--- config.mk ---
export PLATFORM = ihp-sg13g2
export DESIGN_NAME = loctag_seq
export DESIGN_NICKNAME = d
export VERILOG_FILES = /design/src/rtl/loctag_seq.sv
export SDC_FILE = /design/constraint.sdc
export NUM_CORES = 1
export LEC_CHECK = 0
export BUFFER_PORTS_ARGS = -buffer_cell sg13g2_buf_2
export CAP_MARGIN = 30
export CORE_MARGIN = 18
export CORE_UTILIZATION = 50
export DETAILED_ROUTE_END_ITERATION = 8
export PLACE_DENSITY = 0.71
export SLEW_MARGIN = 20
export SYNTH_ARGS = -nofsm -noshare
export SYNTH_HDL_FRONTEND = slang
export SYNTH_SLANG_ARGS = --single-unit
--- constraint.sdc ---
create_clock -name clk -period 2.1 [get_ports clk]
set_input_delay 0.105 -clock clk [delete_from_list [all_inputs] [get_ports clk]]
set_output_delay 0.105 -clock clk [all_outputs]
set_load 0.01 [all_outputs]
--- src/rtl/loctag_seq.sv ---
`timescale 1ns/1ps
// loctag_seq: per start, warm the LT5534, take one ADC conversion (four averaged when
// LOCTAG_SEQ_AVG_EN is defined), and frequency-shift ctrl_1 for MOD_CYC cycles on a hit.
module loctag_seq #(
  parameter int              DW       = 12,
  parameter int              WARM_CYC = 100,
  parameter logic [DW-1:0]   THRESH   = 12'd512,
  parameter int              HALF_PER = 5,
  parameter int              MOD_CYC  = 50000,
  parameter int              PERIOD   = 500000,
  parameter int              ADC_TO   = 255
) (
  input  logic          clk,
  input  logic          reset,
  input  logic          trig,
  input  logic [1:0]    mode,
  input  logic          force_fs,
  output logic          adc_req,
  input  logic          adc_ack,
  input  logic [DW-1:0] adc_data,
  output logic          lt5534_en,
  output logic          ctrl_1,
  output logic          busy,
  output logic          led,
  output logic          adc_err
);

  localparam int WW = $clog2(WARM_CYC) + 1;
  localparam int TW = $clog2(ADC_TO) + 1;
  localparam int HW = $clog2(HALF_PER) + 1;
  localparam int MW = $clog2(MOD_CYC) + 1;
  localparam int PW = $clog2(PERIOD) + 1;

  localparam logic [WW-1:0] WARM_LAST = WW'(WARM_CYC - 1);
  localparam logic [TW-1:0] TO_LAST   = TW'(ADC_TO - 1);
  localparam logic [HW-1:0] HP_LAST   = HW'(HALF_PER - 1);
  localparam logic [MW-1:0] MOD_LAST  = MW'(MOD_CYC - 1);
  localparam logic [PW-1:0] PER_LAST  = PW'(PERIOD - 1);

  typedef enum logic [2:0] {
    S_IDLE, S_WARMUP, S_SAMPLE, S_DECIDE, S_MODULATE, S_CONT
  } state_t;

  state_t        state_q, state_d;
  logic          trig_s1_q, trig_s1_d;
  logic          trig_s2_q, trig_s2_d;
  logic          trig_e_q, trig_e_d;
  logic [WW-1:0] warm_q, warm_d;
  logic [TW-1:0] to_q, to_d;
  logic [HW-1:0] hp_q, hp_d;
  logic [MW-1:0] mod_q, mod_d;
  logic [PW-1:0] per_q, per_d;
  logic          err_q, err_d;
  logic          lt_q, lt_d;
  logic          req_q, req_d;
  logic          ctrl_q, ctrl_d;
  logic          busy_q, busy_d;
  logic          led_q, led_d;
  logic          start_pls;
  logic          hit;

`ifdef LOCTAG_SEQ_AVG_EN
  logic [DW+1:0] sum_q, sum_d;
  logic [1:0]    nreq_q, nreq_d;
  assign hit = (sum_q[DW+1:2] >= THRESH);
`else
  logic [DW-1:0] sample_q, sample_d;
  assign hit = (sample_q >= THRESH);
`endif

  assign start_pls = trig_s2_q & ~trig_e_q;

  always_ff @(posedge clk) begin
    if (reset) begin
      state_q   <= S_IDLE;
      trig_s1_q <= 1'b0;
      trig_s2_q <= 1'b0;
      trig_e_q  <= 1'b0;
      warm_q    <= '0;
      to_q      <= '0;
      hp_q      <= '0;
      mod_q     <= '0;
      per_q     <= '0;
      err_q     <= 1'b0;
      lt_q      <= 1'b0;
      req_q     <= 1'b0;
      ctrl_q    <= 1'b0;
      busy_q    <= 1'b0;
      led_q     <= 1'b0;
`ifdef LOCTAG_SEQ_AVG_EN
      sum_q     <= '0;
      nreq_q    <= '0;
`else
      sample_q  <= '0;
`endif
    end else begin
      state_q   <= state_d;
      trig_s1_q <= trig_s1_d;
      trig_s2_q <= trig_s2_d;
      trig_e_q  <= trig_e_d;
      warm_q    <= warm_d;
      to_q      <= to_d;
      hp_q      <= hp_d;
      mod_q     <= mod_d;
      per_q     <= per_d;
      err_q     <= err_d;
      lt_q      <= lt_d;
      req_q     <= req_d;
      ctrl_q    <= ctrl_d;
      busy_q    <= busy_d;
      led_q     <= led_d;
`ifdef LOCTAG_SEQ_AVG_EN
      sum_q     <= sum_d;
      nreq_q    <= nreq_d;
`else
      sample_q  <= sample_d;
`endif
    end
  end

  always_comb begin
    state_d   = state_q;
    trig_s1_d = trig;
    trig_s2_d = trig_s1_q;
    trig_e_d  = trig_s2_q;
    warm_d    = warm_q;
    to_d      = to_q;
    mod_d     = mod_q;
    err_d     = err_q;
    per_d     = (per_q == PER_LAST) ? '0 : per_q + 1'b1;
`ifdef LOCTAG_SEQ_AVG_EN
    sum_d     = sum_q;
    nreq_d    = nreq_q;
`else
    sample_d  = sample_q;
`endif
    if (mode == 2'b00) begin
      state_d = S_IDLE;
    end else begin
      case (state_q)
        S_IDLE: begin
          if (mode == 2'b11) begin
            state_d = S_CONT;
          end else if ((mode == 2'b10 && start_pls) || (mode == 2'b01 && per_q == PER_LAST)) begin
            state_d = S_WARMUP;
            warm_d  = '0;
          end
        end
        S_WARMUP: begin
          if (warm_q == WARM_LAST) begin
            state_d = S_SAMPLE;
            to_d    = '0;
`ifdef LOCTAG_SEQ_AVG_EN
            sum_d   = '0;
            nreq_d  = '0;
`endif
          end else begin
            warm_d = warm_q + 1'b1;
          end
        end
        S_SAMPLE: begin
          // An ack on the final timeout cycle still wins over the timeout.
          if (adc_ack) begin
`ifdef LOCTAG_SEQ_AVG_EN
            sum_d  = sum_q + {2'b00, adc_data};
            to_d   = '0;
            nreq_d = nreq_q + 1'b1;
            if (nreq_q == 2'd3) state_d = S_DECIDE;
`else
            sample_d = adc_data;
            state_d  = S_DECIDE;
`endif
          end else if (to_q == TO_LAST) begin
            state_d = S_IDLE;
            err_d   = 1'b1;
          end else begin
            to_d = to_q + 1'b1;
          end
        end
        S_DECIDE: begin
          if (hit || force_fs) begin
            state_d = S_MODULATE;
            mod_d   = '0;
          end else begin
            state_d = S_IDLE;
          end
        end
        S_MODULATE: begin
          if (mod_q == MOD_LAST) state_d = S_IDLE;
          else                   mod_d   = mod_q + 1'b1;
        end
        S_CONT: begin
          if (mode != 2'b11) state_d = S_IDLE;
        end
        default: state_d = S_IDLE;
      endcase
    end
  end

  always_comb begin
    lt_d   = (state_d == S_WARMUP) || (state_d == S_SAMPLE) || (state_d == S_DECIDE);
    req_d  = (state_d == S_SAMPLE);
    busy_d = (state_d != S_IDLE);
    led_d  = (state_d == S_MODULATE) || (state_d == S_CONT);
    ctrl_d = 1'b0;
    hp_d   = '0;
    // Shift starts high on entry, then flips every HALF_PER cycles while the state persists.
    if (led_d && state_d != state_q) begin
      ctrl_d = 1'b1;
    end else if (led_d) begin
      if (hp_q == HP_LAST) begin
        ctrl_d = ~ctrl_q;
      end else begin
        ctrl_d = ctrl_q;
        hp_d   = hp_q + 1'b1;
      end
    end
  end

  assign lt5534_en = lt_q;
  assign adc_req   = req_q;
  assign ctrl_1    = ctrl_q;
  assign busy      = busy_q;
  assign led       = led_q;
  assign adc_err   = err_q;

endmodule

==> impl_results.rst, run 1 <==
.. list-table::
   :header-rows: 1

   * - Metric
     - Value
   * - Count of TritonRoute iterations in the first routing pass
     - 4
   * - Count of final setup violators
     - 0
   * - Cells after Synth
     - 396
   * - Total count of hold-check failures in the final report
     - 0
   * - Buffers on Ports
     - 15
   * - Resize count post-CTS
     - 0
   * - Data arrival time of the critical path
     - 2100 ps
   * - Post-synth top area cell
     - sg13g2_dfrbpq_1
   * - Clock buffer depth
     - 2
   * - Clk sinks
     - 72
   * - Setup slack on the worst flop-to-flop path
     - 200 ps
   * - Outcome
     - finished, violations left
   * - Highest-delay cell along the critical path
     - sg13g2_nand4_1
   * - Cells on worst reg2reg path
     - 8
   * - Clock skew after layout
     - roughly 4 ps
   * - Class of the tightest hold or removal check
     - input port to flip-flop
   * - Clock-pin slew on the worst setup and hold paths
     - 30 ps
   * - Family with the most delay on the worst path
     - simple AND/OR/NAND/NOR gates
   * - Sort of element at the end of the critical path
     - flip-flop
   * - Per-cell via count in the routed design
     - 5.70
   * - Wirelength, routed
     - 9820 um
   * - Overall track demand over capacity in global routing
     - 0.0625
   * - Share of the clock period used by the worst path after layout
     - 0.905
   * - Number of synthesized register bits
     - slightly above 70
   * - Tapcell Cnt
     - 0
   * - Clock latency on the worst-skew pair
     - roughly 330 ps
   * - Maximum number of pins on one net before global-route repair
     - 17
   * - Kind of launch point of the worst setup path
     - flip-flop
   * - Final setup TNS
     - 0 ps
   * - Fraction of final layout cells with drive strength greater than 1
     - 0.0744
   * - Weighted congestion reported at the end of routability-driven placement
     - 0.481
   * - Top cell type's share of synthesized area
     - 0.525
   * - Violated checks
     - fanout limit
   * - Largest cells by area after synthesis
     - sg13g2_dfrbpq_1, sg13g2_nor2_1, sg13g2_xnor2_1
   * - Most instantiated flip-flop cell in the synthesis netlist
     - sg13g2_dfrbpq_1
   * - Global route total overflow
     - 0
   * - Antenna violations before repair
     - 0
   * - Yosys synthesis warning count
     - 1
   * - Total clock buffers created by CTS
     - 17
   * - Cell area after technology mapping
     - roughly 6700 um^2
   * - Cell area after layout
     - approximately 8000 um^2
   * - Die Area
     - about 23000 um^2
   * - Start point of the worst min-delay path
     - adc_data[10]
   * - Peak supply drop
     - 3.29 mV
   * - Multi-input logic area
     - around 3000 um^2
   * - Starting DRC count in detailed routing
     - 285
   * - Placed standard-cell area
     - around 7400 um^2
   * - Area of the core region
     - 13100 um^2
   * - Slew at the pin with the worst max-slew slack
     - between 300 and 400 ps
   * - Total via count after detailed routing
     - about 2900
   * - Number of global-route vias before repair
     - 2962
   * - Area growth, synth to finish
     - 16.7%
   * - Number of non-filler instances in the completed layout
     - between 500 and 600
   * - Clock H-tree levels
     - 4
   * - Leakage power
     - 355 nW
   * - DRC Markers
     - 0
   * - Global-route wire length before repair
     - ~17000 um
   * - Fill cells
     - 694
   * - Delay contributed by the slowest stage of the critical path
     - between 300 and 400 ps
   * - Worst r2r src
     - mod_q[4]$_SDFFE_PP0P_
   * - Peak Freq
     - approximately 530 MHz
   * - Sequential-to-total area share from yosys stat
     - 0.525
   * - Most frequent cell on the critical path
     - sg13g2_nand4_1
   * - CP Buf/Inv Count
     - 1
   * - Number of I/O pins
     - 25
   * - Pre-CTS setup slack
     - 264 ps
   * - Vert. Die Dim
     - 152 um
   * - PD cells
     - 377 nW/um^2
   * - Number of cells in the design after placement
     - roughly 490
   * - Routed wire per std cell
     - 19.2 um
   * - Detailed placement HPWL
     - 7520 um
   * - Hold-critical path endpoint
     - sample_q[10]$_SDFFE_PP0P_
   * - Critical-path cell list
     - nor4_2, and4_1, nand4_1, a221oi_1, nand4_1, buf_1, or4_1, a21oi_1
   * - Crit Path Category
     - flip-flop to flip-flop
   * - Clock tree from TritonCTS
     - done
   * - Number of cells on the worst hold path
     - 3
   * - Worst setup slack after layout
     - between 200 and 250 ps
   * - Max-fanout violation count
     - 1
   * - Register Area
     - approximately 3500 um^2
   * - Number of cell rows
     - 30
   * - Crit Path Max Fanout
     - 6
   * - Starting density of the core
     - 0.514
   * - Die Width
     - between 150 and 200 um
   * - Total design power
     - 2.96 mW
   * - Worst reg2reg endpoint
     - warm_q[1]$_SDFFE_PP0P_
   * - Final period demand of the worst path
     - 1900 ps
   * - CP required
     - roughly 2300 ps
   * - Setup repair after global routing missed its margin
     - no
   * - Relative max-transition margin
     - 0.863
   * - Final ANT Viol Nets
     - 0
   * - Post-CTS Setup Inserts
     - 0
   * - Root buf cell
     - sg13g2_buf_4
   * - Average cell area after synthesis
     - around 17 um^2
   * - NumNets Final
     - 524
   * - Number of max-cap violations
     - 0
   * - Distinct cell type count after synthesis
     - 32
   * - Pins over their slew limit
     - 0
   * - Antenna diode instance count
     - 0
## synthesized netlist by cell type (all sizes together) (4+ instances only)
| cell type | instances |
|---|---|
| xnor2 | 22 |
| nor3 | 12 |
| mux2 | 5 |
| nand4 | 15 |
| and3 | 4 |
| a21oi | 25 |
| nor2 | 53 |
| nor4 | 18 |
| dfrbpq | 72 |
| or4 | 7 |
| inv | 18 |
| nor2b | 11 |
| nand3b | 8 |
| buf | 15 |
| and2 | 20 |
| nand2 | 21 |
| nand3 | 15 |
| and4 | 6 |
| o21ai | 24 |
| xor2 | 11 |
## per-layer routing
metal / wire length, um / track usage / part of all wire
Metal2: 5350 / 0.165 / 0.54
Metal3: 4230 / 0.0936 / 0.43
Metal4: 246 / 0 / 0.025
Metal5: 0 / 0 / 0
## cell type report
cell class                      instances  share of cell area
Inverter                               18              0.0125
Tie cell                               72              0.0667
Multi-Input combinational cell        290               0.378
Clock inverter                          8             0.00555
Clock buffer                           17              0.0500
Timing Repair Buffer                   34              0.0370
Sequential cell                        72               0.450
## worst max-delay path by stage
stage,start,endpoint,slack [ps],cells after the start
floorplan,mod_q[4]$_SDFFE_PP0P_,warm_q[1]$_SDFFE_PP0P_,580,8
global placement,mod_q[4]$_SDFFE_PP0P_,warm_q[4]$_SDFFE_PP0P_,290,8
detailed placement,mod_q[4]$_SDFFE_PP0P_,warm_q[4]$_SDFFE_PP0P_,260,8
CTS,mod_q[4]$_SDFFE_PP0P_,warm_q[4]$_SDFFE_PP0P_,250,8
global route,mod_q[4]$_SDFFE_PP0P_,warm_q[1]$_SDFFE_PP0P_,90,8
finish,mod_q[4]$_SDFFE_PP0P_,warm_q[1]$_SDFFE_PP0P_,200,8
## state kept, by name, summed over array words and instances (netlist names), 2 cells and up
signal / cells
state_q: 2
warm_q: 8
per_q: 20
to_q: 9
sample_q: 3
mod_q: 17
hp_q: 4
## layout by cell type (no fill, tap or decap), drive strengths merged
| master | synthesis | routed |
|---|---|---|
| and2 | 20 | 20 |
| nor4 | 18 | 18 |
| a21o | 3 | 3 |
| nor2 | 53 | 53 |
| a21oi | 25 | 25 |
| nand2b | 1 | 1 |
| nand4 | 15 | 15 |
| xor2 | 11 | 11 |
| xnor2 | 22 | 22 |
| nand3 | 15 | 15 |
| mux2 | 5 | 5 |
| nor2b | 11 | 11 |
| nand3b | 8 | 8 |
| dlygate4sd3 | 0 | 1 |
| dfrbpq | 72 | 72 |
| a22oi | 3 | 3 |
| inv | 18 | 26 |
| or4 | 7 | 7 |
| or2 | 3 | 3 |
| a221oi | 1 | 1 |
| nand2 | 21 | 21 |
| tiehi | 1 | 72 |
| o21ai | 24 | 24 |
| and3 | 4 | 4 |
| and4 | 6 | 6 |
| buf | 15 | 50 |
| or3 | 2 | 2 |
| nor3 | 12 | 12 |
## kinds of logic (layout without fill, tap and decap cells)
kind of cell              after synthesis  count (layout)  synth area share
DFF                                    72              72             0.525
AOI/OAI and AO/OA                      56              56            0.0789
muxes                                   5               5            0.0135
and+or+nand+nor                       196             196             0.278
buffers and inverters                  33              77            0.0321
other                                   1              72           0.00108
xor gates and xnor gates               33              33            0.0713
## power breakdown
group | switching [mW] | internal, mW | total (mW)
registers | 0.00660 | 1.87 | 1.88
clock network | 0.376 | 0.585 | 0.961
logic | 0.0779 | 0.0380 | 0.116
## worst min-delay path: cells and delay by family
family | cells | cell delay, ps
buffers and inverters | 1 | 60
and+or+nand+nor | 1 | 70
muxes | 1 | 110
## per-stage QoR
stage / hold slack [ps] / utilization
6_report: 40.8 / 0.600
4_1_cts: 27.6 / 0.600
3_5_place_dp: 249 / 0.566
5_1_grt: 13.5 / 0.600
3_3_place_gp: 248 / 0.566
2_1_floorplan: 181 / -
## repair_timing
action,CTS,global route
hold buffers,1,0
setup endpoints to repair,0,0
hold endpoints to repair,1,0
Power figures use the tool's default switching activity.
==> inputs of run 2 (changes only) <==
--- a/config.mk
+++ b/config.mk
@@ -7,7 +7,7 @@
 export LEC_CHECK = 0
 export BUFFER_PORTS_ARGS = -buffer_cell sg13g2_buf_2
 export CAP_MARGIN = 30
-export CORE_MARGIN = 18
+export CORE_MARGIN = 25
 export CORE_UTILIZATION = 50
 export DETAILED_ROUTE_END_ITERATION = 8
 export PLACE_DENSITY = 0.71
==> impl_results.rst, run 2 (synthesis gave the netlist of run 1 again) <==
.. list-table::
   :header-rows: 1

   * - Metric
     - Value
   * - Outcome
     - finished, violations left
   * - Violated checks
     - fanout limit
   * - Global route total overflow
     - 0
   * - Antenna diode instance count
     - 0
   * - Clock tree from TritonCTS
     - done
   * - Placed standard-cell area
     - between 7000 and 8000 um^2
   * - Starting DRC count in detailed routing
     - 200
   * - Cell area after layout
     - between 7000 and 8000 um^2
   * - Clock-pin slew on the worst setup and hold paths
     - roughly 30 ps
   * - Cells on worst reg2reg path
     - 9
   * - Most frequent cells in the layout
     - sg13g2_dfrbpq_1, sg13g2_tiehi, sg13g2_nor2_1, sg13g2_inv_1, sg13g2_a21oi_1
   * - Total via count after detailed routing
     - slightly below 3000
   * - Routed wire per std cell
     - 19.7 um
   * - Pre-CTS setup slack
     - about 280 ps
   * - Cell count along the critical path
     - 9
   * - PD cells
     - 376 nW/um^2
   * - Final period demand of the worst path
     - 1850 ps
   * - Global-route wire length before repair
     - 17500 um
   * - NumNets Final
     - 526
   * - Total count of hold-check failures in the final report
     - 0
   * - Number of max-cap violations
     - 0
   * - Die Width
     - 166 um
   * - Peak Freq
     - 542 MHz
   * - CP required
     - 2290 ps
   * - Count of TritonRoute iterations in the first routing pass
     - 4
   * - Highest-delay cell along the critical path
     - sg13g2_a221oi_1
   * - Metal4 Wirelength
     - roughly 300 um
   * - Crit Path Category
     - flip-flop to flip-flop
   * - Final ANT Viol Nets
     - 0
   * - Final setup TNS
     - 0 ps
   * - Share of the clock period used by the worst path after layout
     - 0.879
   * - Buffers on Ports
     - 15
   * - Total clock buffers created by CTS
     - 17
   * - Area growth, synth to finish
     - 17.0%
   * - Clock buffer depth
     - 2
   * - Leakage power
     - 359 nW
   * - Clock latency on the worst-skew pair
     - 340 ps
   * - Weighted congestion reported at the end of routability-driven placement
     - 0.493
   * - Data arrival time of the critical path
     - 2040 ps
   * - Register with the highest flop count
     - per_q
   * - DRC Markers
     - 0
   * - Number of cell rows
     - 30
   * - Wirelength, routed
     - 10100 um
   * - Peak supply drop
     - roughly 4.7 mV
   * - Number of flip-flops in the largest register
     - 20
   * - Per-cell via count in the routed design
     - 5.77
   * - Routed length on Metal2
     - about 5400 um
   * - Clock H-tree levels
     - 4
   * - Die Area
     - 27500 um^2
   * - Pins over their slew limit
     - 0
   * - Max-fanout violation count
     - 1
   * - Number of cells in the design after placement
     - 486
   * - CP Buf/Inv Count
     - 2
   * - Fill cells
     - 676
   * - Number of non-filler instances in the completed layout
     - around 500
   * - Antenna violations before repair
     - 0
   * - Post-layout util
     - 0.602
   * - Slew at the pin with the worst max-slew slack
     - around 330 ps
   * - Most frequent cell on the critical path
     - sg13g2_buf_1
   * - Worst setup slack after layout
     - 254 ps
   * - Clk sinks
     - 72
   * - Clock skew after layout
     - 4.13 ps
   * - Number of cells on the worst hold path
     - 3
   * - Tapcell Cnt
     - 0
   * - Detailed placement HPWL
     - 7680 um
   * - Amount of wire on Metal3 after detailed routing
     - 4350 um
   * - Total design power
     - 2.95 mW
   * - Number of global-route vias before repair
     - 2989
   * - Number of I/O pins
     - 25
   * - Maximum number of pins on one net before global-route repair
     - 17
   * - Critical-path cell list
     - nor4_2, and4_1, nand4_1, a221oi_1, buf_1, buf_1, or2_1, o21ai_1, a21oi_1
   * - Overall track demand over capacity in global routing
     - 0.0534
   * - Fraction of final layout cells with drive strength greater than 1
     - 0.0741
   * - Sort of element at the end of the critical path
     - flip-flop
   * - Starting density of the core
     - 0.514
   * - Top flop regs
     - per_q x20, mod_q x17, to_q x9
   * - Delay contributed by the slowest stage of the critical path
     - 230 ps
   * - Resize count post-CTS
     - 0
   * - Family with the most delay on the worst path
     - simple AND/OR/NAND/NOR gates
   * - Kind of launch point of the worst setup path
     - flip-flop
   * - Setup repair after global routing missed its margin
     - no
   * - Post-CTS Setup Inserts
     - 0
   * - Root buf cell
     - sg13g2_buf_4
   * - Vert. Die Dim
     - 166 um
   * - Class of the tightest hold or removal check
     - input port to flip-flop
   * - Crit Path Max Fanout
     - 8
   * - Worst-case hold slack
     - ~33 ps
   * - Count of final setup violators
     - 0
   * - Relative max-transition margin
     - 0.868
   * - Area of the core region
     - 13100 um^2
-- run 2: power breakdown --
part | internal [mW] | switching (mW)
clock | 0.585 | 0.372
combinational | 0.0378 | 0.0783
sequential | 1.87 | 0.00684
total | 2.50 | 0.457
-- run 2: area by class of cell --
class / count / area (um^2) / share of cell area
clock buffer: 17 / 392 / 0.0499
clock inverter: 8 / 43.5 / 0.00554
inverter: 18 / 98.0 / 0.0125
multi-input combinational: 290 / 2970 / 0.378
sequential: 72 / 3530 / 0.449
tie: 72 / 523 / 0.0665
timing repair buffer: 36 / 308 / 0.0393
-- run 2: per-layer routing --
| metal | part of all wire | global-route usage |
|---|---|---|
| Metal2 | 0.54 | 0.135 |
| Metal3 | 0.43 | 0.0839 |
| Metal4 | 0.030 | 0.000160 |
| Metal5 | 0 | 0 |
-- run 2: path summary, 6_finish.rpt --
check                                            from                        end  slack (ps)
worst max-delay path            mod_q[4]$_SDFFE_PP0P_      mod_q[6]$_SDFFE_PP0P_         250
worst min-delay path                     adc_data[10]  sample_q[10]$_SDFFE_PP0P_          30
worst max register to register  mod_q[4]$_SDFFE_PP0P_      mod_q[6]$_SDFFE_PP0P_         250
worst min register to register   trig_s1_q$_SDFF_PP0_        trig_e_d$_SDFF_PP0_         260
-- run 2: timing repair --
| action | 4_1_cts | 5_1_grt |
|---|---|---|
| endpoints found under the setup margin | 0 | 0 |
| hold buffers | 2 | 0 |
| endpoints found under the hold margin | 3 | 0 |
-- run 2: worst reg2reg max path, stage delays in order, from the launching register on --
cell and delay, ps:
sg13g2_dfrbpq_1 220, sg13g2_nor4_2 160, sg13g2_and4_1 180, sg13g2_nand4_1 160, sg13g2_a221oi_1 230, sg13g2_buf_1 150
sg13g2_buf_1 170, sg13g2_or2_1 220, sg13g2_o21ai_1 110, sg13g2_a21oi_1 110
==> inputs of run 3 (changes only) <==
--- a/config.mk
+++ b/config.mk
@@ -8,9 +8,11 @@
 export BUFFER_PORTS_ARGS = -buffer_cell sg13g2_buf_2
 export CAP_MARGIN = 30
 export CORE_MARGIN = 25
-export CORE_UTILIZATION = 50
+export CORE_UTILIZATION = 40
+export CTS_BUF_LIST = sg13g2_buf_4 sg13g2_buf_8
 export DETAILED_ROUTE_END_ITERATION = 8
-export PLACE_DENSITY = 0.71
+export PLACE_DENSITY = 0.59
+export RECOVER_POWER = 50
 export SLEW_MARGIN = 20
 export SYNTH_ARGS = -nofsm -noshare
 export SYNTH_HDL_FRONTEND = slang
==> impl_results.rst, run 3 (synthesis gave the netlist of run 1 again) <==
.. list-table::
   :header-rows: 1

   * - Metric
     - Value
   * - Count of TritonRoute iterations in the first routing pass
     - 4
   * - Maximum number of pins on one net before global-route repair
     - 17
   * - Max-fanout violation count
     - 1
   * - Number of global-route vias before repair
     - 2870
   * - Peak Freq
     - about 540 MHz
   * - Worst r2r src
     - led$_SDFF_PP0_
   * - Total count of hold-check failures in the final report
     - 0
   * - Root buf cell
     - sg13g2_buf_4
   * - Vert. Die Dim
     - 180 um
   * - Critical-path cell list
     - buf_1, nor3_1, a22oi_1, nand4_1, buf_1, nor4_2, nand3_1, a21oi_1
   * - Antenna violations before repair
     - 0
   * - Buffers on Ports
     - 15
   * - Clock latency on the worst-skew pair
     - ~330 ps
   * - CP required
     - 2300 ps
   * - Antenna diode instance count
     - 0
   * - Tapcell Cnt
     - 0
   * - Post-CTS Setup Inserts
     - 0
   * - Clock H-tree levels
     - 4
   * - Slew at the pin with the worst max-slew slack
     - 428 ps
   * - Fill cells
     - 947
   * - NumNets Final
     - 526
   * - Starting density of the core
     - 0.417
   * - Peak supply drop
     - roughly 7.6 mV
   * - Most frequent cells in the layout
     - sg13g2_dfrbpq_1, sg13g2_tiehi, sg13g2_nor2_1, sg13g2_inv_1, sg13g2_buf_1
   * - Violated checks
     - fanout limit
   * - Total clock buffers created by CTS
     - 17
   * - Wirelength, routed
     - 9860 um
   * - Clk sinks
     - 72
   * - Die Area
     - 32300 um^2
   * - Class of the tightest hold or removal check
     - input port to flip-flop
   * - Relative max-transition margin
     - 0.829
   * - Resize count post-CTS
     - 0
   * - Outcome
     - finished, violations left
   * - Setup slack on the worst flop-to-flop path
     - ~250 ps
   * - Clock skew after layout
     - 7.33 ps
   * - Area growth, synth to finish
     - 16.3%
   * - Clock tree from TritonCTS
     - done
   * - Detailed placement HPWL
     - between 7000 and 8000 um
   * - Global route total overflow
     - 0
   * - Final period demand of the worst path
     - 1850 ps
   * - Final ANT Viol Nets
     - 0
   * - Number of max-cap violations
     - 0
   * - Cts hold-fix bufs
     - 2
   * - Delay contributed by the slowest stage of the critical path
     - 330 ps
   * - Per-cell via count in the routed design
     - 5.55
   * - Clock buffer depth
     - 2
   * - Placed standard-cell area
     - 7390 um^2
   * - Starting DRC count in detailed routing
     - 174
   * - DRC Markers
     - 0
   * - Kind of launch point of the worst setup path
     - flip-flop
   * - Total via count after detailed routing
     - 2847
   * - Number of I/O pins
     - 25
   * - Number of cell rows
     - 33
   * - Weighted congestion reported at the end of routability-driven placement
     - around 0.45
   * - Share of the clock period used by the worst path after layout
     - 0.882
   * - Overall track demand over capacity in global routing
     - 0.0444
   * - Start point of the worst min-delay path
     - adc_data[9]
   * - Top flop regs
     - per_q x20, mod_q x17, to_q x9
   * - PD cells
     - about 380 nW/um^2
   * - Fraction of final layout cells with drive strength greater than 1
     - 0.0507
   * - Pins over their slew limit
     - 0
   * - Most frequent cell on the critical path
     - sg13g2_buf_1
   * - Area of the core region
     - 16100 um^2
   * - Highest-delay cell along the critical path
     - sg13g2_nand4_1
   * - Count of final setup violators
     - 0
   * - Final setup TNS
     - 0 ps
   * - Global-route wire length before repair
     - 16500 um
   * - Clock-pin slew on the worst setup and hold paths
     - 30 ps
   * - Leakage power
     - 546 nW
   * - Setup repair after global routing missed its margin
     - no
   * - Routed wire per std cell
     - 19.2 um
   * - Crit Path Max Fanout
     - 7
   * - Number of flip-flops in the largest register
     - 20
   * - Register with the highest flop count
     - per_q
   * - Worst setup path start
     - led$_SDFF_PP0_
   * - Crit Path Category
     - flip-flop to flip-flop
   * - Die Width
     - 180 um
   * - Data arrival time of the critical path
     - 2050 ps
   * - Sort of element at the end of the critical path
     - flip-flop
   * - Cell area after layout
     - between 7000 and 8000 um^2
run 3: cell count changes in the layout (fill, tap and decap cells not counted), moves of 2 or more:
cell	previous run	this run
sg13g2_nor4_2	3	1
sg13g2_buf_2	16	8
sg13g2_buf_1	18	26
sg13g2_nor4_1	15	17
run 3: final cells by class:
cell class | count | area [um^2] | share of cell area
flip-flops and latches | 72 | 3530 | 0.451
multi-input cells | 290 | 2940 | 0.376
tie cells | 72 | 523 | 0.0669
clock buffers | 17 | 392 | 0.0502
repair buffers | 36 | 294 | 0.0376
inverters | 18 | 98.0 | 0.0125
clock inverters | 8 | 43.5 | 0.00557
run 3: final timing paths:
kind                                            endpoint  depth (start not counted)
worst min-delay path            sample_q[9]$_SDFFE_PP0P_                          3
worst min register to register       trig_e_d$_SDFF_PP0_                          1
worst max register to register    mod_q[15]$_SDFFE_PP0P_                          8
worst max-delay path              mod_q[15]$_SDFFE_PP0P_                          8
run 3: where the power goes:
| group | switching, mW | internal [mW] |
|---|---|---|
| Sequential | 0.00651 | 1.87 |
| Combinational | 0.0772 | 0.0368 |
| Clock | 0.373 | 0.585 |
run 3: per-stage QoR:
| step | cells | hold WS (ps) | util | power, mW | setup slack (ps) |
|---|---|---|---|---|---|
| floorplan | 467 | 181 | - | 1.98 | 585 |
| global placement | 486 | 252 | 0.459 | 2.01 | 310 |
| detailed placement | 486 | 253 | 0.459 | 2.01 | 283 |
| CTS | 513 | 20.2 | 0.488 | 2.98 | 260 |
| global route | 513 | 19.7 | 0.485 | 3.05 | 51.5 |
| finish | 513 | 36.4 | 0.485 | 2.95 | 249 |
run 3: worst max-delay path, delay by kind of cell, from the launching register on:
kind | cells | cell delay [ps]
AO/OA/AOI/OAI | 2 | 240
buffers and inverters | 2 | 330
flip-flops | 1 | 230
AND/OR/NAND/NOR | 4 | 930
run 3: per-layer routing:
metal   track usage  vias up  part of all wire  wire length, um
Metal5            0        -            0.0010               10
Metal4            0        2             0.011              106
Metal3       0.0697       30              0.43             4240
Metal2        0.113     1224              0.56             5510
Metal1            -     1591                 -                -
